===== src/rtl/rf_wb_arbiter_pkg.sv =====
// Shared types and encodings for the register-file writeback arbiter.
package rf_wb_arbiter_pkg;

  localparam int unsigned REG_AW = 5;
  localparam int unsigned XLEN   = 32;

  typedef struct packed {
    logic [REG_AW-1:0] dst;
    logic [XLEN-1:0]   data;
  } wb_entry_t;

  typedef enum logic {
    SRC_EX  = 1'b0,
    SRC_LSU = 1'b1
  } src_e;

endpackage


===== src/rtl/rf_wb_arbiter_if.sv =====
// Producer-side handshakes and RF write port of the writeback arbiter.
// pend_mask exists only when RF_WB_PENDING_EN is defined.
interface rf_wb_arbiter_if
  import rf_wb_arbiter_pkg::*;
#(
  parameter int unsigned AW = REG_AW,
  parameter int unsigned DW = XLEN
);
  logic          ex_valid;
  logic          ex_ready;
  logic [AW-1:0] ex_dst;
  logic [DW-1:0] ex_data;
  logic          lsu_valid;
  logic          lsu_ready;
  logic [AW-1:0] lsu_dst;
  logic [DW-1:0] lsu_data;
  logic          rf_we;
  logic [AW-1:0] rf_wR;
  logic [DW-1:0] rf_wD;
  logic          wb_idle;
`ifdef RF_WB_PENDING_EN
  logic [31:0]   pend_mask;

  modport master (
    output ex_valid, ex_dst, ex_data, lsu_valid, lsu_dst, lsu_data,
    input  ex_ready, lsu_ready, rf_we, rf_wR, rf_wD, wb_idle, pend_mask
  );
  modport slave (
    input  ex_valid, ex_dst, ex_data, lsu_valid, lsu_dst, lsu_data,
    output ex_ready, lsu_ready, rf_we, rf_wR, rf_wD, wb_idle, pend_mask
  );
`else
  modport master (
    output ex_valid, ex_dst, ex_data, lsu_valid, lsu_dst, lsu_data,
    input  ex_ready, lsu_ready, rf_we, rf_wR, rf_wD, wb_idle
  );
  modport slave (
    input  ex_valid, ex_dst, ex_data, lsu_valid, lsu_dst, lsu_data,
    output ex_ready, lsu_ready, rf_we, rf_wR, rf_wD, wb_idle
  );
`endif
endinterface


===== src/rtl/rf_wb_arbiter_wb_fifo.sv =====
// Per-source result FIFO; pointers carry one extra wrap bit to tell full from empty.
module rf_wb_arbiter_wb_fifo #(
  parameter int unsigned DEPTH = 4,
  parameter int unsigned W     = 37
) (
  input  logic         clk_i,
  input  logic         rst_ni,
  input  logic         push_i,
  input  logic [W-1:0] wdata_i,
  input  logic         pop_i,
  output logic         full_o,
  output logic         empty_o,
  output logic [W-1:0] head_o
);
  localparam int unsigned AW_P = $clog2(DEPTH) + 1;
  localparam int unsigned IW   = AW_P - 1;

  logic [AW_P-1:0] wr_ptr_q, wr_ptr_d, rd_ptr_q, rd_ptr_d;
  logic [W-1:0]    mem_q [DEPTH];
  logic            do_push, do_pop;

  assign empty_o = (wr_ptr_q == rd_ptr_q);
  assign full_o  = (wr_ptr_q[IW-1:0] == rd_ptr_q[IW-1:0]) && (wr_ptr_q[IW] != rd_ptr_q[IW]);
  assign head_o  = mem_q[rd_ptr_q[IW-1:0]];

  // Gating on full/empty: no push-through when full, no pop of a same-cycle push.
  assign do_push = push_i & ~full_o;
  assign do_pop  = pop_i & ~empty_o;

  always_comb begin
    wr_ptr_d = wr_ptr_q + AW_P'(do_push);
    rd_ptr_d = rd_ptr_q + AW_P'(do_pop);
  end

  always_ff @(posedge clk_i or negedge rst_ni) begin
    if (!rst_ni) begin
      wr_ptr_q <= '0;
      rd_ptr_q <= '0;
    end else begin
      wr_ptr_q <= wr_ptr_d;
      rd_ptr_q <= rd_ptr_d;
    end
  end

  always_ff @(posedge clk_i) begin
    if (do_push) begin
      mem_q[wr_ptr_q[IW-1:0]] <= wdata_i;
    end
  end

endmodule


===== src/rtl/rf_wb_arbiter.sv =====
// RF writeback arbiter: two result FIFOs, round-robin pop, registered RF write port.
// Optional RF_WB_PENDING_EN adds the pend_mask pending-write bitmap.
module rf_wb_arbiter
  import rf_wb_arbiter_pkg::*;
#(
  parameter int unsigned DEPTH = 4,
  parameter int unsigned AW    = REG_AW,
  parameter int unsigned DW    = XLEN
) (
  input  logic            cpu_clk,
  input  logic            cpu_rst_n,
  rf_wb_arbiter_if.slave  bus
);
  localparam int unsigned EW = AW + DW;

  logic          ex_push, ex_pop, ex_full, ex_empty;
  logic          lsu_push, lsu_pop, lsu_full, lsu_empty;
  logic [EW-1:0] ex_head, lsu_head, pop_entry;
  src_e          rr_last_q, rr_last_d;
  logic          rf_we_q, rf_we_d;
  logic [AW-1:0] rf_wr_q, rf_wr_d;
  logic [DW-1:0] rf_wd_q, rf_wd_d;

  assign bus.ex_ready  = ~ex_full;
  assign bus.lsu_ready = ~lsu_full;
  assign ex_push       = bus.ex_valid & ~ex_full;
  assign lsu_push      = bus.lsu_valid & ~lsu_full;

  rf_wb_arbiter_wb_fifo #(
    .DEPTH (DEPTH),
    .W     (EW)
  ) u_ex_fifo (
    .clk_i   (cpu_clk),
    .rst_ni  (cpu_rst_n),
    .push_i  (ex_push),
    .wdata_i ({bus.ex_dst, bus.ex_data}),
    .pop_i   (ex_pop),
    .full_o  (ex_full),
    .empty_o (ex_empty),
    .head_o  (ex_head)
  );

  rf_wb_arbiter_wb_fifo #(
    .DEPTH (DEPTH),
    .W     (EW)
  ) u_lsu_fifo (
    .clk_i   (cpu_clk),
    .rst_ni  (cpu_rst_n),
    .push_i  (lsu_push),
    .wdata_i ({bus.lsu_dst, bus.lsu_data}),
    .pop_i   (lsu_pop),
    .full_o  (lsu_full),
    .empty_o (lsu_empty),
    .head_o  (lsu_head)
  );

  // EX goes when it is the only source, or on a tie when LSU was granted last.
  always_comb begin
    ex_pop    = 1'b0;
    lsu_pop   = 1'b0;
    rr_last_d = rr_last_q;
    if (!ex_empty && (lsu_empty || rr_last_q == SRC_LSU)) begin
      ex_pop    = 1'b1;
      rr_last_d = SRC_EX;
    end else if (!lsu_empty) begin
      lsu_pop   = 1'b1;
      rr_last_d = SRC_LSU;
    end
    pop_entry = ex_pop ? ex_head : lsu_head;
    rf_we_d   = 1'b0;
    rf_wr_d   = rf_wr_q;
    rf_wd_d   = rf_wd_q;
    if (ex_pop || lsu_pop) begin
      rf_wr_d = pop_entry[EW-1:DW];
      rf_wd_d = pop_entry[DW-1:0];
      rf_we_d = (pop_entry[EW-1:DW] != '0);
    end
  end

  always_ff @(posedge cpu_clk or negedge cpu_rst_n) begin
    if (!cpu_rst_n) begin
      rr_last_q <= SRC_LSU;
      rf_we_q   <= 1'b0;
      rf_wr_q   <= '0;
      rf_wd_q   <= '0;
    end else begin
      rr_last_q <= rr_last_d;
      rf_we_q   <= rf_we_d;
      rf_wr_q   <= rf_wr_d;
      rf_wd_q   <= rf_wd_d;
    end
  end

  assign bus.rf_we   = rf_we_q;
  assign bus.rf_wR   = rf_wr_q;
  assign bus.rf_wD   = rf_wd_q;
  assign bus.wb_idle = ex_empty & lsu_empty & ~rf_we_q;

`ifdef RF_WB_PENDING_EN
  logic [31:0] pend_q, pend_d;

  // Clear for the write now on the port, then set for new pushes so a re-push wins.
  always_comb begin
    pend_d = pend_q;
    for (int unsigned i = 1; i < 32; i++) begin
      if (rf_we_q && rf_wr_q == AW'(i)) pend_d[i] = 1'b0;
      if (ex_push && bus.ex_dst == AW'(i)) pend_d[i] = 1'b1;
      if (lsu_push && bus.lsu_dst == AW'(i)) pend_d[i] = 1'b1;
    end
    pend_d[0] = 1'b0;
  end

  always_ff @(posedge cpu_clk or negedge cpu_rst_n) begin
    if (!cpu_rst_n) begin
      pend_q <= '0;
    end else begin
      pend_q <= pend_d;
    end
  end

  assign bus.pend_mask = pend_q;
`endif

endmodule


===== src/flat_wrapper.sv =====
// flat-port wrapper written by rule: the top's interface ports become plain ports
module rf_wb_arbiter_flat import rf_wb_arbiter_pkg::*;
#(
  parameter int unsigned DEPTH = 4,
  parameter int unsigned AW    = REG_AW,
  parameter int unsigned DW    = XLEN
)
  (cpu_clk, cpu_rst_n, bus_ex_valid, bus_ex_dst, bus_ex_data, bus_lsu_valid, bus_lsu_dst, bus_lsu_data, bus_ex_ready, bus_lsu_ready, bus_rf_we, bus_rf_wR, bus_rf_wD, bus_wb_idle);
  rf_wb_arbiter_if #(.AW(AW), .DW(DW)) bus_i ();
  input  logic cpu_clk;
  input  logic cpu_rst_n;
  input wire logic [$bits(bus_i.ex_valid)-1:0] bus_ex_valid;
  input wire logic [$bits(bus_i.ex_dst)-1:0] bus_ex_dst;
  input wire logic [$bits(bus_i.ex_data)-1:0] bus_ex_data;
  input wire logic [$bits(bus_i.lsu_valid)-1:0] bus_lsu_valid;
  input wire logic [$bits(bus_i.lsu_dst)-1:0] bus_lsu_dst;
  input wire logic [$bits(bus_i.lsu_data)-1:0] bus_lsu_data;
  output wire logic [$bits(bus_i.ex_ready)-1:0] bus_ex_ready;
  output wire logic [$bits(bus_i.lsu_ready)-1:0] bus_lsu_ready;
  output wire logic [$bits(bus_i.rf_we)-1:0] bus_rf_we;
  output wire logic [$bits(bus_i.rf_wR)-1:0] bus_rf_wR;
  output wire logic [$bits(bus_i.rf_wD)-1:0] bus_rf_wD;
  output wire logic [$bits(bus_i.wb_idle)-1:0] bus_wb_idle;
  assign bus_i.ex_valid = bus_ex_valid;
  assign bus_i.ex_dst = bus_ex_dst;
  assign bus_i.ex_data = bus_ex_data;
  assign bus_i.lsu_valid = bus_lsu_valid;
  assign bus_i.lsu_dst = bus_lsu_dst;
  assign bus_i.lsu_data = bus_lsu_data;
  assign bus_ex_ready = bus_i.ex_ready;
  assign bus_lsu_ready = bus_i.lsu_ready;
  assign bus_rf_we = bus_i.rf_we;
  assign bus_rf_wR = bus_i.rf_wR;
  assign bus_rf_wD = bus_i.rf_wD;
  assign bus_wb_idle = bus_i.wb_idle;
  rf_wb_arbiter #(.DEPTH(DEPTH), .AW(AW), .DW(DW)) u_core (.cpu_clk(cpu_clk), .cpu_rst_n(cpu_rst_n), .bus(bus_i));
endmodule

===== config.mk =====
export PLATFORM = asap7
export DESIGN_NAME = rf_wb_arbiter_flat
export DESIGN_NICKNAME = d
export VERILOG_FILES = /design/src/rtl/rf_wb_arbiter_pkg.sv /design/src/rtl/rf_wb_arbiter_if.sv /design/src/rtl/rf_wb_arbiter_wb_fifo.sv /design/src/rtl/rf_wb_arbiter.sv /design/src/flat_wrapper.sv
export SDC_FILE = /design/constraint.sdc
export NUM_CORES = 1
export LEC_CHECK = 0
export ABC_CLOCK_PERIOD_IN_PS = 1097
export BUFFER_PORTS_ARGS = -buffer_cell BUFx2_ASAP7_75t_R
export CAP_MARGIN = 40
export CELL_PAD_IN_SITES_DETAIL_PLACEMENT = 1
export CELL_PAD_IN_SITES_GLOBAL_PLACEMENT = 2
export CORE_ASPECT_RATIO = 0.6
export CORE_MARGIN = 2
export CORE_UTILIZATION = 44
export CORNER = TC
export DETAILED_ROUTE_END_ITERATION = 16
export GPL_ROUTABILITY_DRIVEN = 0
export PLACE_DENSITY = 0.9
export SLEW_MARGIN = 0
export SYNTH_ARGS = -nofsm -noshare
export SYNTH_HDL_FRONTEND = slang
export SYNTH_HIERARCHICAL = 1
export SYNTH_MINIMUM_KEEP_SIZE = 0
export SYNTH_SLANG_ARGS = --single-unit

===== constraint.sdc =====
# times in ps, capacitances in fF
create_clock -name cpu_clk -period 1097 [get_ports cpu_clk]
set_input_delay 219.4 -clock cpu_clk [delete_from_list [all_inputs] [get_ports cpu_clk]]
set_output_delay 219.4 -clock cpu_clk [all_outputs]
set_load 0.5 [all_outputs]

### Yosys cells after proc, flatten, opt, wreduce, memory -nomap -nowiden

Memories as Yosys holds them, arrays and structs flattened.
Index checks and enable logic that the tools add are counted.

| cells by class | value |
|---|---|
| add/subtract/negate cells | 4 |
| equality and inequality tests | 7 |
| multiplexer cells | 11 |
| bitwise gates (word level) | 13 |
| reductions and logical operators | 7 |

Operators with widths:

| operator | count |
|---|---|
| 2-to-1 mux 37 bit | 1 |
| adder 3 x 1 -> 3 bit | 4 |
| 2-to-1 mux 1 bit | 10 |
| AND 1 bit | 8 |
| == test 3 bit | 2 |
| inverter 1 bit | 5 |
| nonzero test 5 bit | 1 |
| == test 2 bit | 2 |
| logical AND 1 bit | 3 |
| logical OR 1 bit | 2 |
| != test 1 bit | 2 |
| != test 2 bit, second input constant | 1 |
| logical NOT 1 bit | 1 |

| storage, ports and cells | value |
|---|---|
| register bits | 51 |
| memory bits (writable) | 296 |
| input port bits | 78 |
| output and inout port bits | 41 |
| word-level logic and storage cells | 52 |
| memories | 2 |

Memories:

| name | depth | bits a word | read ports | clocked after memory_dff | write ports | line | RTL |
|---|---|---|---|---|---|---|---|
| u_core.u_ex_fifo.mem_q | 4 | 37 | 1 | 0 | 1 | rf_wb_arbiter_wb_fifo.sv:19 | `logic [W-1:0] mem_q [DEPTH];` |
| u_core.u_lsu_fifo.mem_q | 4 | 37 | 1 | 0 | 1 | rf_wb_arbiter_wb_fifo.sv:19 |  |

### Depth between registers and ports, before layout

Gate-level depths: netlist of run 1.

| logic depth | value |
|---|---|
| depth after elaboration | 7 |
| depth in mapped cells | 14 |
| gate-level depth less buffers | 9 |

### Hierarchy

Netlist of run 1, hierarchy kept.

Modules (own cells, without submodules):

| module | times used | cells an instance | area an instance (um2) | sequential area each (um2) |
|---|---|---|---|---|
| rf_wb_arbiter_wb_fifo (u_core.u_lsu_fifo) | 1 | 851 | 107.469 | 45.431 |
| rf_wb_arbiter_wb_fifo (u_core.u_ex_fifo) | 1 | 820 | 106.973 | 45.431 |
| rf_wb_arbiter | 1 | 187 | 28.810 | 14.784 |

### Worst setup path after synthesis of run 1

No wires, ideal clock.

| path | value |
|---|---|
| path type | register -> output |
| from | register u_core.u_lsu_fifo.wr_ptr_q[1] |
| to | output bus_wb_idle |
| data arrival time | 230.4 ps |
| data required time | 877.6 ps |
| path slack | 647.2 ps |
| stages on the path, launching flop included | 5 |
| path buffers | 1 |
| path through | DFFASRHQNx1 -> XNOR2x1 -> AND3x1 -> BUFx2 -> AND3x1 |

| on the way | value |
|---|---|
| word-level cells in the longest chain between the ends | 3 |

Ends and longest elaborated chain:

| element | line | RTL |
|---|---|---|
| start: declaration | rf_wb_arbiter_wb_fifo.sv:18 | `logic [AW_P-1:0] wr_ptr_q, wr_ptr_d, rd_ptr_q, rd_ptr_d;` |
| start signal: assignment | rf_wb_arbiter_wb_fifo.sv:40 | `wr_ptr_q <= wr_ptr_d;` |
| == test 3 bit | rf_wb_arbiter_wb_fifo.sv:22 | `assign empty_o = (wr_ptr_q == rd_ptr_q);` |
| via u_core.lsu_empty | rf_wb_arbiter.sv:17 | `logic lsu_push, lsu_pop, lsu_full, lsu_empty;` |
| AND 1 bit (2 in a row) | rf_wb_arbiter.sv:97 | `assign bus.wb_idle = ex_empty & lsu_empty & ~rf_we_q;` |
| end: declaration | flat_wrapper.sv:23 | `output wire logic [$bits(bus_i.wb_idle)-1:0] bus_wb_idle;` |

The timed path passes the listed nets, and every way through them passes these cells.

### Worst setup path in the final report of run 1

| path | value |
|---|---|
| from | register u_core.u_ex_fifo.rd_ptr_q[1] |
| to | output bus_wb_idle |

| on the way | value |
|---|---|
| word-level cells in the longest chain between the ends | 3 |

Ends and longest elaborated chain:

| element | line | RTL |
|---|---|---|
| start: declaration | rf_wb_arbiter_wb_fifo.sv:18 |  |
| start signal: assignment | rf_wb_arbiter_wb_fifo.sv:41 | `rd_ptr_q <= rd_ptr_d;` |
| == test 3 bit | rf_wb_arbiter_wb_fifo.sv:22 |  |
| via u_core.ex_empty | rf_wb_arbiter.sv:16 | `logic ex_push, ex_pop, ex_full, ex_empty;` |
| AND 1 bit (2 in a row) | rf_wb_arbiter.sv:97 |  |

The timed path passes the listed nets, and every way through them passes these cells.

==> results of run 1 <==
-- cell families after synthesis --
family / after synthesis / synth area share, %
AO/OA/AOI/OAI: 577 / 25.85
AND/OR/NAND/NOR: 523 / 19.21
buffers and inverters: 390 / 10.24
flip-flops: 347 / 43.43
XOR/XNOR: 18 / 1.211
other: 3 / 0.05394
-- report_power, final --
group / internal [mW] / total (mW) / switching, mW
Combinational: 0.589 / 1.16 / 0.568
Clock: 0.125 / 0.256 / 0.131
Sequential: 0.709 / 0.825 / 0.115
-- through the flow --
step / instances / worst slack [ps]
final: 2096 / 473.0
after global routing: 2096 / 449.8
after CTS: 2095 / 467.6
after detailed placement: 2063 / 510.4
after global placement: 2061 / 470.9
after floorplan: 1906 / 647.3
-- registers in the layout, summed over array words and instances, names as in the netlist --
register                    count
u_core/bus.rf_wD               32
u_core/bus.rf_wR                5
u_core/bus.rf_we                1
u_core/rr_last_q                1
u_core/u_ex_fifo/mem_q        148
u_core/u_ex_fifo/rd_ptr_q       3
u_core/u_ex_fifo/wr_ptr_q       3
u_core/u_lsu_fifo/mem_q       148
u_core/u_lsu_fifo/rd_ptr_q      3
u_core/u_lsu_fifo/wr_ptr_q      3
-- cell type report --
type | instances | area [um^2] | share of cell area, %
Timing Repair Buffer | 139 | 11.37 | 4.471
Tap cell | 166 | 4.841 | 1.903
Clock buffer | 25 | 6.444 | 2.534
Clock inverter | 7 | 0.5540 | 0.2178
Multi-Input combinational cell | 1118 | 112.6 | 44.25
Sequential cell | 347 | 105.6 | 41.54
Inverter | 243 | 10.70 | 4.208
Tie cell | 51 | 2.231 | 0.8770
-- per-layer routing --
metal  GRT usage, %  wire length, um
M3            16.25             2501
M4            1.764              411
M6                0                0
M5            2.052              225
M2            21.41             2450
M7                0                0
-- cells in the final DEF, fill, tap and decap left out, types with 2 or more instances in the layout --
cell                     count
AND2x2_ASAP7_75t_R           4
AND2x4_ASAP7_75t_R           3
AND3x1_ASAP7_75t_R         158
AND4x1_ASAP7_75t_R           3
AO21x1_ASAP7_75t_R         145
AO21x2_ASAP7_75t_R         116
AO221x1_ASAP7_75t_R         37
AO22x1_ASAP7_75t_R          14
AO22x2_ASAP7_75t_R          60
AO31x2_ASAP7_75t_R           2
BUFx10_ASAP7_75t_R           5
BUFx16f_ASAP7_75t_R         17
BUFx2_ASAP7_75t_R          120
BUFx3_ASAP7_75t_R           16
BUFx4f_ASAP7_75t_R           2
BUFx8_ASAP7_75t_R            3
DFFASRHQNx1_ASAP7_75t_R     51
DFFHQNx1_ASAP7_75t_R       296
INVx1_ASAP7_75t_R          239
INVx2_ASAP7_75t_R            3
INVx3_ASAP7_75t_R            6
NAND2x1_ASAP7_75t_R        189
NAND2x2_ASAP7_75t_R          5
NAND3x1_ASAP7_75t_R          2
NOR2x1_ASAP7_75t_R         146
OA211x2_ASAP7_75t_R         82
OA21x2_ASAP7_75t_R         121
OR2x2_ASAP7_75t_R            2
OR3x1_ASAP7_75t_R            5
OR5x1_ASAP7_75t_R            3
TIEHIx1_ASAP7_75t_R         51
XNOR2x1_ASAP7_75t_R          4
XNOR2x2_ASAP7_75t_R         10
XOR2x2_ASAP7_75t_R           4
-- worst min path at each step --
stage                     slack [ps]                     startpoint  depth (start not counted)                            end
after detailed placement          65  u_core/u_lsu_fifo/mem_q[3][4]                          2  u_core/u_lsu_fifo/mem_q[3][4]
after global routing              67   u_core/u_ex_fifo/mem_q[3][4]                          2   u_core/u_ex_fifo/mem_q[3][4]
final                             66  u_core/u_lsu_fifo/mem_q[3][4]                          2  u_core/u_lsu_fifo/mem_q[3][4]
after global placement            65  u_core/u_lsu_fifo/mem_q[3][9]                          2  u_core/u_lsu_fifo/mem_q[3][9]
after CTS                         66  u_core/u_lsu_fifo/mem_q[3][4]                          2  u_core/u_lsu_fifo/mem_q[3][4]
after floorplan                   64  u_core/u_ex_fifo/mem_q[1][36]                          2  u_core/u_ex_fifo/mem_q[1][36]
-- tightest hold or removal path, stage by stage, from the launching register on --
cell	delay, ps
DFFHQNx1_ASAP7_75t_R	49
INVx1_ASAP7_75t_R	10
AO21x1_ASAP7_75t_R	21
==> tab_implementation.tex, run 1 <==
\begin{tabular}{lr}
\hline
Metric & Value \\
\hline
\multicolumn{2}{l}{\textbf{Outcome}} \\
\quad Run status & finished clean \\
\multicolumn{2}{l}{\textbf{Layout}} \\
\quad Synthesis-to-finish area growth & 4.561\% \\
\quad Number of inserted diodes & 0 \\
\quad Final standard cell area without fillers & 254.3 um\^{}2 \\
\quad Count of nets after finishing & 1996 \\
\quad Fraction of final layout cells with drive strength greater than 1 & 30.36\% \\
\quad Post-route core utilization & 47.12\% \\
\quad Fillers & 3434 \\
\multicolumn{2}{l}{\textbf{Yosys}} \\
\quad Syn Std Cell Area & 243.3 um\^{}2 \\
\quad Top cells by count, synth & DFFHQNx1\_ASAP7\_75t\_R (296), INVx1\_ASAP7\_75t\_R (239), NAND2x1\_ASAP7\_75t\_R (189), AND3x1\_ASAP7\_75t\_R (158), NOR2x1\_ASAP7\_75t\_R (146) \\
\quad Most instantiated library cell after synthesis & DFFHQNx1\_ASAP7\_75t\_R \\
\quad Unique cell type count in the Yosys netlist & 36 \\
\quad Flip-flop and latch count after synthesis & 347 \\
\quad Asr flop ratio synth & 14.70\% \\
\quad Top cells by area, synth & DFFHQNx1\_ASAP7\_75t\_R (35\%), DFFASRHQNx1\_ASAP7\_75t\_R (7.9\%), NAND2x1\_ASAP7\_75t\_R (6.8\%) \\
\quad Warning count from the yosys run & 35 \\
\quad Most used DFF post-synth & DFFHQNx1\_ASAP7\_75t\_R \\
\quad Syn avg cell area & 0.1309 um\^{}2 \\
\quad Sequential element share of the synthesized area & 43.43\% \\
\quad Post-Synthesis Cells & 1858 \\
\quad Most area-hungry cell type in the Yosys netlist & DFFHQNx1\_ASAP7\_75t\_R \\
\quad Share of the synthesized area in the top cell type & 35.48\% \\
\multicolumn{2}{l}{\textbf{Clock tree}} \\
\quad Deepest level of the CTS H-tree & 1 \\
\quad TritonCTS clock tree & built \\
\quad Clock root buffer & BUFx8\_ASAP7\_75t\_R \\
\quad Total number of clock tree sinks & 347 \\
\quad CTS Hold Bufs & 0 \\
\quad Post-CTS Setup Inserts & 0 \\
\quad Clock slew seen by the registers of the worst setup and hold paths & 19 ps \\
\quad Number of cells upsized or downsized after cts & 0 \\
\quad Skew-Pair Late Insertion Delay & 92 ps \\
\quad Number of buffers inserted during clock tree synthesis & 18 \\
\quad Clock tree buffer depth & 3 \\
\multicolumn{2}{l}{\textbf{Worst hold path}} \\
\quad Class of the most critical hold timing path & flip-flop to flip-flop \\
\multicolumn{2}{l}{\textbf{STA}} \\
\quad Post-Route Hold Slack & 65.83 ps \\
\quad Final clock period utilization by the worst path & 56.89\% \\
\quad Clock period minus worst slack & 624.0 ps \\
\quad Final count of negative-setup-slack endpoints & 0 \\
\quad Clk\_skew & 11.59 ps \\
\quad Least-Margin Pin Slew & 296.4 ps \\
\quad Accumulated negative setup slack & 0 ps \\
\quad Count of pins over their slew limit & 0 \\
\quad Worst slew margin relative to its limit & 7.367\% \\
\quad Setup repair after global routing missed its margin & false \\
\quad Peak clock frequency supported by timing & 1602 MHz \\
\quad Count of final hold-check violations & 0 \\
\multicolumn{2}{l}{\textbf{Floorplanning}} \\
\quad Floorplan die width & 34.35 um \\
\quad I/O pin count & 119 \\
\quad Area of the core & 539.8 um\^{}2 \\
\quad Height of the chip & 22.21 um \\
\quad Effective utilization at floorplan & 45.06\% \\
\quad Die Footprint & 763.1 um\^{}2 \\
\quad Standard-cell rows & 66 \\
\multicolumn{2}{l}{\textbf{Pwr}} \\
\quad Peak supply drop & 0.003564 V \\
\quad Static Leakage & 199.6 nW \\
\quad Power Total & 2.238 mW \\
\quad Power per unit of standard cell area & 8799 nW/um\^{}2 \\
\multicolumn{2}{l}{\textbf{Route}} \\
\quad Violation count after the first detailed-routing iteration & 441 \\
\quad Antenna Nets Post-Route & 0 \\
\quad Drt total wl & 5.589 mm \\
\quad DRC violations left & 0 \\
\quad Pre-antenna DRT Iters & 4 \\
\quad Vias per cell & 7.817 \\
\quad Routed wire length per instance & 2.667 um \\
\quad Overall via count from detail\_route & 16.39k \\
\multicolumn{2}{l}{\textbf{Global routing}} \\
\quad Wire length of the first global-routing pass & 8.443 mm \\
\quad Pin count of the biggest net entering global routing & 152 \\
\quad Number of global-route vias before repair & 15.29k \\
\quad Remaining Overflow, GRT & 0 \\
\quad Global-route usage over all layers & 8.518\% \\
\multicolumn{2}{l}{\textbf{Critical path}} \\
\quad Kind of cell with the highest combined delay on the critical path & buffers and inverters \\
\quad Critical-path maximum fanout & 41 \\
\quad Startpoint types & flip-flop \\
\quad Setup slack on the worst flop-to-flop path & 505 ps \\
\quad Worst setup endpoint & bus\_wb\_idle \\
\quad Count of cell instances traversed by the critical path & 6 \\
\quad Cells on worst reg2reg path & 12 \\
\quad CP cell instances & BUFx3 -> XOR2x2 -> OR3x1 -> INVx1 -> AND3x1 -> BUFx2 \\
\quad Launch point of the worst reg-to-reg path & u\_core/u\_lsu\_fifo/rd\_ptr\_q[0] \\
\quad Kind of capture point of the worst setup path & output port \\
\quad Worst path slowest cell & DFFASRHQNx1\_ASAP7\_75t\_R \\
\quad Worst EP arrival & 405 ps \\
\quad Required time worst endpoint & 878 ps \\
\quad Setup crit start & u\_core/u\_ex\_fifo/rd\_ptr\_q[1] \\
\quad Reg-to-reg endpoint & u\_core/u\_lsu\_fifo/mem\_q[0][25] \\
\quad CP max stage delay & 57 ps \\
\quad Critical path start-end classification & flip-flop to output port \\
\quad Worst path bufs/invs & 3 \\
\multicolumn{2}{l}{\textbf{Placed design}} \\
\quad Count of buffers inserted at the top-level ports & 118 \\
\quad Half-perimeter wire length of the detailed placement result & 3.611 mm \\
\quad Post-Place Cell Area & 247.1 um\^{}2 \\
\multicolumn{2}{l}{\textbf{Flow run}} \\
\quad Max capacitance violation total & 0 \\
\hline
\end{tabular}
(Power assumes the default switching activity.)
==> inputs of run 2 (changes only) <==
Settings changed: ABC_AREA set to 1, ABC_CLOCK_PERIOD_IN_PS 1097 to 570, CORE_UTILIZATION 44 to 37, PLACE_DENSITY 0.9 to 0.82.
Clock period 1097 ps to 570 ps, I/O delays scaled along.
==> run 2 against run 1 <==
Effect of this change:
- sequential share of layout area is 5.6 points lower
- design area is 16% higher
- largest cell class unchanged
- critical path type is now flip-flop to flip-flop
- wire length is 25% higher
- global-route usage is 0.37 points lower
- the flow now finishes with violations (max-slew violations)
- worst hold slack worse by 32 ps
- die area is 32% higher
- combinational power grew to 2.5 times the previous value
==> tab_implementation.tex, run 2 <==
\begin{tabular}{lr}
\hline
Metric & Value \\
\hline
\multicolumn{2}{l}{\textbf{Critical path}} \\
\quad Required time worst endpoint & 651 ps \\
\quad Critical-path maximum fanout & 74 \\
\quad Critical path start-end classification & flip-flop to flip-flop \\
\quad Startpoint types & flip-flop \\
\quad Worst EP arrival & 583 ps \\
\quad Kind of capture point of the worst setup path & flip-flop \\
\quad Setup slack on the worst flop-to-flop path & 68 ps \\
\multicolumn{2}{l}{\textbf{Global routing}} \\
\quad Wire length of the first global-routing pass & 10.55 mm \\
\quad Pin count of the biggest net entering global routing & 77 \\
\quad Number of global-route vias before repair & 18.68k \\
\quad Global-route usage over all layers & 8.144\% \\
\quad Remaining Overflow, GRT & 0 \\
\multicolumn{2}{l}{\textbf{STA}} \\
\quad Peak clock frequency supported by timing & 1993 MHz \\
\quad Setup repair after global routing missed its margin & false \\
\quad Count of pins over their slew limit & 11 \\
\quad Final clock period utilization by the worst path & 88.04\% \\
\quad Clk\_skew & 8.769 ps \\
\quad Worst slew margin relative to its limit & -2.072\% \\
\quad Accumulated negative setup slack & 0 ps \\
\quad Count of final hold-check violations & 0 \\
\quad Least-Margin Pin Slew & 326.6 ps \\
\quad Clock period minus worst slack & 501.8 ps \\
\quad Final worst setup slack & 68.18 ps \\
\quad Final count of negative-setup-slack endpoints & 0 \\
\multicolumn{2}{l}{\textbf{Yosys}} \\
\quad Top cells by area, synth & DFFHQNx1\_ASAP7\_75t\_R (31\%), AO21x1\_ASAP7\_75t\_R (14\%), NAND2x1\_ASAP7\_75t\_R (12\%) \\
\quad Syn Std Cell Area & 281.8 um\^{}2 \\
\quad Asr flop ratio synth & 14.70\% \\
\quad Warning count from the yosys run & 35 \\
\quad Most area-hungry cell type in the Yosys netlist & DFFHQNx1\_ASAP7\_75t\_R \\
\quad Most instantiated library cell after synthesis & AO21x1\_ASAP7\_75t\_R \\
\quad Post-Synthesis Cells & 2263 \\
\quad Syn avg cell area & 0.1245 um\^{}2 \\
\quad Most used DFF post-synth & DFFHQNx1\_ASAP7\_75t\_R \\
\quad Unique cell type count in the Yosys netlist & 31 \\
\quad Top cells by count, synth & AO21x1\_ASAP7\_75t\_R (450), NAND2x1\_ASAP7\_75t\_R (385), DFFHQNx1\_ASAP7\_75t\_R (296), INVx1\_ASAP7\_75t\_R (284) \\
\quad Sequential element share of the synthesized area & 37.49\% \\
\quad Flip-flop and latch count after synthesis & 347 \\
\quad Share of the synthesized area in the top cell type & 30.63\% \\
\multicolumn{2}{l}{\textbf{Pwr}} \\
\quad Peak supply drop & 0.007279 V \\
\quad Static Leakage & 213.6 nW \\
\quad Power per unit of standard cell area & 17220 nW/um\^{}2 \\
\multicolumn{2}{l}{\textbf{Floorplanning}} \\
\quad Standard-cell rows & 78 \\
\quad Floorplan die width & 39.63 um \\
\quad Area of the core & 748.3 um\^{}2 \\
\quad Effective utilization at floorplan & 37.65\% \\
\quad I/O pin count & 119 \\
\quad Die Footprint & 1006 um\^{}2 \\
\quad Height of the chip & 25.38 um \\
\multicolumn{2}{l}{\textbf{Route}} \\
\quad Routed wire length per instance & 2.773 um \\
\quad Vias per cell & 7.630 \\
\quad Overall via count from detail\_route & 19.18k \\
\quad Drt total wl & 6.972 mm \\
\quad Antenna Nets Post-Route & 0 \\
\quad Violation count after the first detailed-routing iteration & 339 \\
\quad DRC violations left & 0 \\
\quad Pre-antenna DRT Iters & 4 \\
\multicolumn{2}{l}{\textbf{Layout}} \\
\quad Count of nets after finishing & 2384 \\
\quad Total area of multi-input combinational cells & 145.3 um\^{}2 \\
\quad Fillers & 4502 \\
\quad Commonest cells after routing, fill and taps aside & AO21x1\_ASAP7\_75t\_R (450), NAND2x1\_ASAP7\_75t\_R (385), DFFHQNx1\_ASAP7\_75t\_R (296) \\
\quad Fraction of final layout cells with drive strength greater than 1 & 12.64\% \\
\quad Number of inserted diodes & 0 \\
\quad Synthesis-to-finish area growth & 4.455\% \\
\quad Commonest non-fill, non-tap cell in the layout & AO21x1\_ASAP7\_75t\_R \\
\quad Total area of sequential cells & 105.6 um\^{}2 \\
\multicolumn{2}{l}{\textbf{Placed design}} \\
\quad Half-perimeter wire length of the detailed placement result & 4.638 mm \\
\quad Count of buffers inserted at the top-level ports & 118 \\
\quad Setup WS pre-CTS & 125.3 ps \\
\multicolumn{2}{l}{\textbf{Flow run}} \\
\quad Max capacitance violation total & 0 \\
\multicolumn{2}{l}{\textbf{Clock tree}} \\
\quad CTS Hold Bufs & 0 \\
\quad Number of cells upsized or downsized after cts & 0 \\
\quad Clock slew seen by the registers of the worst setup and hold paths & 20 ps \\
\quad Number of buffers inserted during clock tree synthesis & 19 \\
\quad Skew-Pair Late Insertion Delay & 92 ps \\
\quad Post-CTS Setup Inserts & 0 \\
\quad Total number of clock tree sinks & 347 \\
\quad Deepest level of the CTS H-tree & 1 \\
\quad Clock root buffer & BUFx8\_ASAP7\_75t\_R \\
\quad Clock tree buffer depth & 3 \\
\quad TritonCTS clock tree & built \\
\multicolumn{2}{l}{\textbf{Outcome}} \\
\quad Run status & complete, but fails checks \\
\quad Violations in the final reports & max-slew violations \\
\multicolumn{2}{l}{\textbf{Worst hold path}} \\
\quad Class of the most critical hold timing path & input pin to async pin \\
\hline
\end{tabular}
==> run 2: stage by stage <==
step | instances | total power [mW] | hold WS, ps | cell area, um^2 | util (%)
after floorplan | 2311 | 4.269 | 61.42 | 283.9 | -
after global placement | 2475 | 4.478 | 62.78 | 284.4 | 38.01
after detailed placement | 2481 | 4.576 | 63.26 | 286.5 | 38.29
after CTS | 2514 | 5.101 | 27.85 | 294.3 | 39.33
after global routing | 2514 | 5.275 | 28.92 | 294.3 | 39.33
final | 2514 | 5.068 | 34.15 | 294.3 | 39.33
==> run 2: final timing paths <==
path                                                    start                             to  cells after the start
worst min-delay path                                cpu_rst_n           u_core/bus.rf_wD[24]                      1
min in group cpu_clk                          bus_lsu_data[7]  u_core/u_lsu_fifo/mem_q[3][7]                      3
worst max-delay path             u_core/u_ex_fifo/wr_ptr_q[2]   u_core/u_ex_fifo/mem_q[1][5]                     11
worst max register to register   u_core/u_ex_fifo/wr_ptr_q[2]   u_core/u_ex_fifo/mem_q[1][5]                     11
max in group asynchronous                           cpu_rst_n               u_core/rr_last_q                      2
worst min register to register  u_core/u_lsu_fifo/mem_q[3][1]  u_core/u_lsu_fifo/mem_q[3][1]                      3
==> run 2: power breakdown <==
group,total (mW),internal (mW),switching (mW)
combinational,2.94,1.21,1.73
clock,0.535,0.277,0.258
sequential,1.59,1.40,0.197
==> run 2: logic make-up (layout without fill, tap and decap cells) <==
logic type	Yosys count	count (layout)	synth area share [%]
AOI/OAI and AO/OA	641	641	22.20
xor gates and xnor gates	22	22	1.273
buffers and inverters	475	482	10.88
DFF	347	347	37.49
other	3	51	0.04657
and+or+nand+nor	775	775	28.10
==> run 2: cell type report <==
cell class	count	area share, %
multi-input combinational	1438	49.38
tie	51	0.7579
sequential	347	35.89
clock inverter	3	0.07431
tap	196	1.942
clock buffer	30	2.571
timing repair buffer	163	5.073
inverter	286	4.310
==> run 2: metal layers <==
layer  vias to the layer above  global-route usage (%)  routed length [um]
M1                        7364                       -                   -
M6                           0                       0                   0
M5                           0                   1.569                 216
M7                           -                       0                   0
M3                         737                   16.92                3406
M4                         137                   1.694                 448
M2                       10945                   19.21                2902
==> run 2: worst max-delay path, stage by stage, from the launching register on <==
cell                     delay, ps
DFFASRHQNx1_ASAP7_75t_R         69
XOR2x2_ASAP7_75t_R              47
INVx1_ASAP7_75t_R               21
NOR2x1_ASAP7_75t_R              19
INVx1_ASAP7_75t_R               12
AND2x2_ASAP7_75t_R              25
OAI21x1_ASAP7_75t_R             11
BUFx3_ASAP7_75t_R               45
NOR2x1_ASAP7_75t_R              24
BUFx10_ASAP7_75t_R              41
NAND3x1_ASAP7_75t_R             62
NAND2x1_ASAP7_75t_R             15
==> inputs of run 3 (changes only) <==
Settings changed: BUFFER_PORTS_ARGS -buffer_cell BUFx2_ASAP7_75t_R to unset, CORE_UTILIZATION 37 to 38, DONT_BUFFER_PORTS set to 1, PLACE_DENSITY 0.82 to unset, PLACE_DENSITY_LB_ADDON set to 0.12.
==> run 3 against run 2 <==
Effect of this change:
- the flow now finishes without violations
- first-iteration DRC count grew 13%
- wire length rose by 4.1%
- final cell count shrank 4.5%
- fmax up 9.5%
- core utilization is 0.050 points higher
- count of clock-buffer cells in the layout decreased by 4
- worst hold slack got worse by 15 ps
- design area fell by 2.4%
- critical endpoint is now u_core/bus.rf_wD[27]
- largest cell class unchanged
==> tab_implementation.tex, run 3 (same netlist as run 2, synthesis figures left out) <==
\begin{tabular}{lr}
\hline
Metric & Value \\
\hline
\multicolumn{2}{l}{\textbf{Outcome}} \\
\quad Run status & finished clean \\
\multicolumn{2}{l}{\textbf{Placed design}} \\
\quad Placed Cells & 2360 \\
\quad Count of buffers inserted at the top-level ports & 0 \\
\quad Half-perimeter wire length of the detailed placement result & 4.550 mm \\
\quad Post-Place Cell Area & 278.9 um\^{}2 \\
\multicolumn{2}{l}{\textbf{Critical path}} \\
\quad Worst path slowest cell & INVx2\_ASAP7\_75t\_R \\
\quad Launch point of the worst reg-to-reg path & u\_core/u\_ex\_fifo/rd\_ptr\_q[0] \\
\quad Required time worst endpoint & 643 ps \\
\quad CP max stage delay & 105 ps \\
\quad Kind of cell with the highest combined delay on the critical path & buffers and inverters \\
\quad Worst EP arrival & 531 ps \\
\quad Reg-to-reg endpoint & u\_core/bus.rf\_wD[27] \\
\quad Cells on worst reg2reg path & 8 \\
\quad Setup slack on the worst flop-to-flop path & 112 ps \\
\quad Critical-path maximum fanout & 76 \\
\quad CP cell instances & BUFx6f -> INVx2 -> BUFx3 -> AO21x1 -> AO21x1 -> NAND2x1 -> AND2x2 -> AO221x1 \\
\quad Critical path start-end classification & flip-flop to flip-flop \\
\quad Startpoint types & flip-flop \\
\quad Worst path bufs/invs & 3 \\
\quad Kind of capture point of the worst setup path & flip-flop \\
\quad Most prevalent standard cell on the critical path & AO21x1\_ASAP7\_75t\_R \\
\multicolumn{2}{l}{\textbf{Route}} \\
\quad Drt total wl & 7.256 mm \\
\quad Antenna Nets Post-Route & 0 \\
\quad DRC violations left & 0 \\
\quad Vias per cell & 7.796 \\
\quad Violation count after the first detailed-routing iteration & 384 \\
\quad Overall via count from detail\_route & 18.73k \\
\quad Routed wire length per instance & 3.021 um \\
\quad Pre-antenna DRT Iters & 4 \\
\multicolumn{2}{l}{\textbf{STA}} \\
\quad Count of pins over their slew limit & 0 \\
\quad Least-Margin Pin Slew & 236.4 ps \\
\quad Worst slew margin relative to its limit & 26.12\% \\
\quad Accumulated negative setup slack & 0 ps \\
\quad Clk\_skew & 11.50 ps \\
\quad Clock period minus worst slack & 458.5 ps \\
\quad Setup repair after global routing missed its margin & false \\
\quad Peak clock frequency supported by timing & 2181 MHz \\
\quad Final count of negative-setup-slack endpoints & 0 \\
\quad Count of final hold-check violations & 0 \\
\quad Post-Route Hold Slack & 18.91 ps \\
\quad Final clock period utilization by the worst path & 80.43\% \\
\multicolumn{2}{l}{\textbf{Floorplanning}} \\
\quad Effective utilization at floorplan & 38.61\% \\
\quad Floorplan die width & 39.15 um \\
\quad I/O pin count & 119 \\
\quad Die Footprint & 982.5 um\^{}2 \\
\quad Height of the chip & 25.09 um \\
\quad Area of the core & 729.7 um\^{}2 \\
\quad Standard-cell rows & 77 \\
\multicolumn{2}{l}{\textbf{Layout}} \\
\quad Commonest non-fill, non-tap cell in the layout & AO21x1\_ASAP7\_75t\_R \\
\quad Count of nets after finishing & 2273 \\
\quad Synthesis-to-finish area growth & 1.992\% \\
\quad Final standard cell area without fillers & 287.4 um\^{}2 \\
\quad Fraction of final layout cells with drive strength greater than 1 & 8.330\% \\
\quad Commonest cells after routing, fill and taps aside & AO21x1\_ASAP7\_75t\_R (450), NAND2x1\_ASAP7\_75t\_R (385), DFFHQNx1\_ASAP7\_75t\_R (296) \\
\quad Filler-free cell count of the finished design & 2402 \\
\quad Number of inserted diodes & 0 \\
\multicolumn{2}{l}{\textbf{Global routing}} \\
\quad Global-route usage over all layers & 8.587\% \\
\quad Remaining Overflow, GRT & 0 \\
\quad Pin count of the biggest net entering global routing & 80 \\
\quad Number of global-route vias before repair & 17.93k \\
\quad Wire length of the first global-routing pass & 10.66 mm \\
\multicolumn{2}{l}{\textbf{Clock tree}} \\
\quad Clock root buffer & BUFx8\_ASAP7\_75t\_R \\
\quad Deepest level of the CTS H-tree & 1 \\
\quad Number of buffers inserted during clock tree synthesis & 20 \\
\quad Clock tree buffer depth & 3 \\
\quad Clock slew seen by the registers of the worst setup and hold paths & 21 ps \\
\quad Post-CTS Setup Inserts & 0 \\
\quad TritonCTS clock tree & built \\
\quad Skew-Pair Late Insertion Delay & 95 ps \\
\quad Total number of clock tree sinks & 347 \\
\multicolumn{2}{l}{\textbf{Worst hold path}} \\
\quad Class of the most critical hold timing path & input pin to async pin \\
\multicolumn{2}{l}{\textbf{Flow run}} \\
\quad Max capacitance violation total & 0 \\
\hline
\end{tabular}
run 3: cell types whose count changed in the layout (fill, tap and decap cells not counted), sizes merged:
| cell | before | now |
|---|---|---|
| BUF | 193 | 77 |
| INV | 289 | 295 |
| CKINVDC | 0 | 1 |
run 3: area by class of cell:
cell class | count | area (um^2)
Clock buffer | 26 | 6.969
Clock inverter | 10 | 1.079
Fill cell | 4348 | 442.3
Inverter | 286 | 12.68
Multi-Input combinational cell | 1438 | 145.3
Sequential cell | 347 | 105.6
Tap cell | 193 | 5.628
Tie cell | 51 | 2.231
Timing Repair Buffer | 51 | 7.815
run 3: how the worst max path moves through the flow:
stage / from / end / cells after the start
2_1_floorplan: u_core/u_lsu_fifo/wr_ptr_q[0] / u_core/u_lsu_fifo/rd_ptr_q[2] / 13
3_3_place_gp: u_core/u_ex_fifo/rd_ptr_q[0] / u_core/bus.rf_wD[23] / 8
3_5_place_dp: u_core/u_ex_fifo/rd_ptr_q[0] / u_core/bus.rf_wD[27] / 8
4_1_cts: u_core/u_lsu_fifo/wr_ptr_q[0] / bus_wb_idle / 4
5_1_grt: u_core/u_ex_fifo/rd_ptr_q[0] / u_core/bus.rf_wD[27] / 8
6_report: u_core/u_ex_fifo/rd_ptr_q[0] / u_core/bus.rf_wD[27] / 8
run 3: what timing repair did:
item | in CTS | in global routing
gates resized for setup | 0 | 0
endpoints found under the hold margin | 12 | 0
hold buffers | 6 | 0
run 3: stage by stage:
| stage | util [%] | worst slack (ps) |
|---|---|---|
| 5_1_grt | 39.38 | 93.26 |
| 4_1_cts | 39.38 | 127.6 |
| 6_report | 39.38 | 111.5 |
| 3_3_place_gp | 37.74 | 130.7 |
| 3_5_place_dp | 38.22 | 128.7 |
| 2_1_floorplan | - | 228.4 |
run 3: layer usage:
metal | GRT usage (%) | vias up | wire length, um
M7 | 0 | - | 0
M6 | 0 | 0 | 0
M5 | 1.432 | 2 | 197
M4 | 2.629 | 133 | 540
M3 | 16.93 | 688 | 3363
M2 | 20.80 | 10757 | 3155
M1 | - | 7145 | -
Power of run 3 is left out: the tool's default activity adds up to more than one toggle a clock period on the data nets, which glitch-free logic cannot reach.
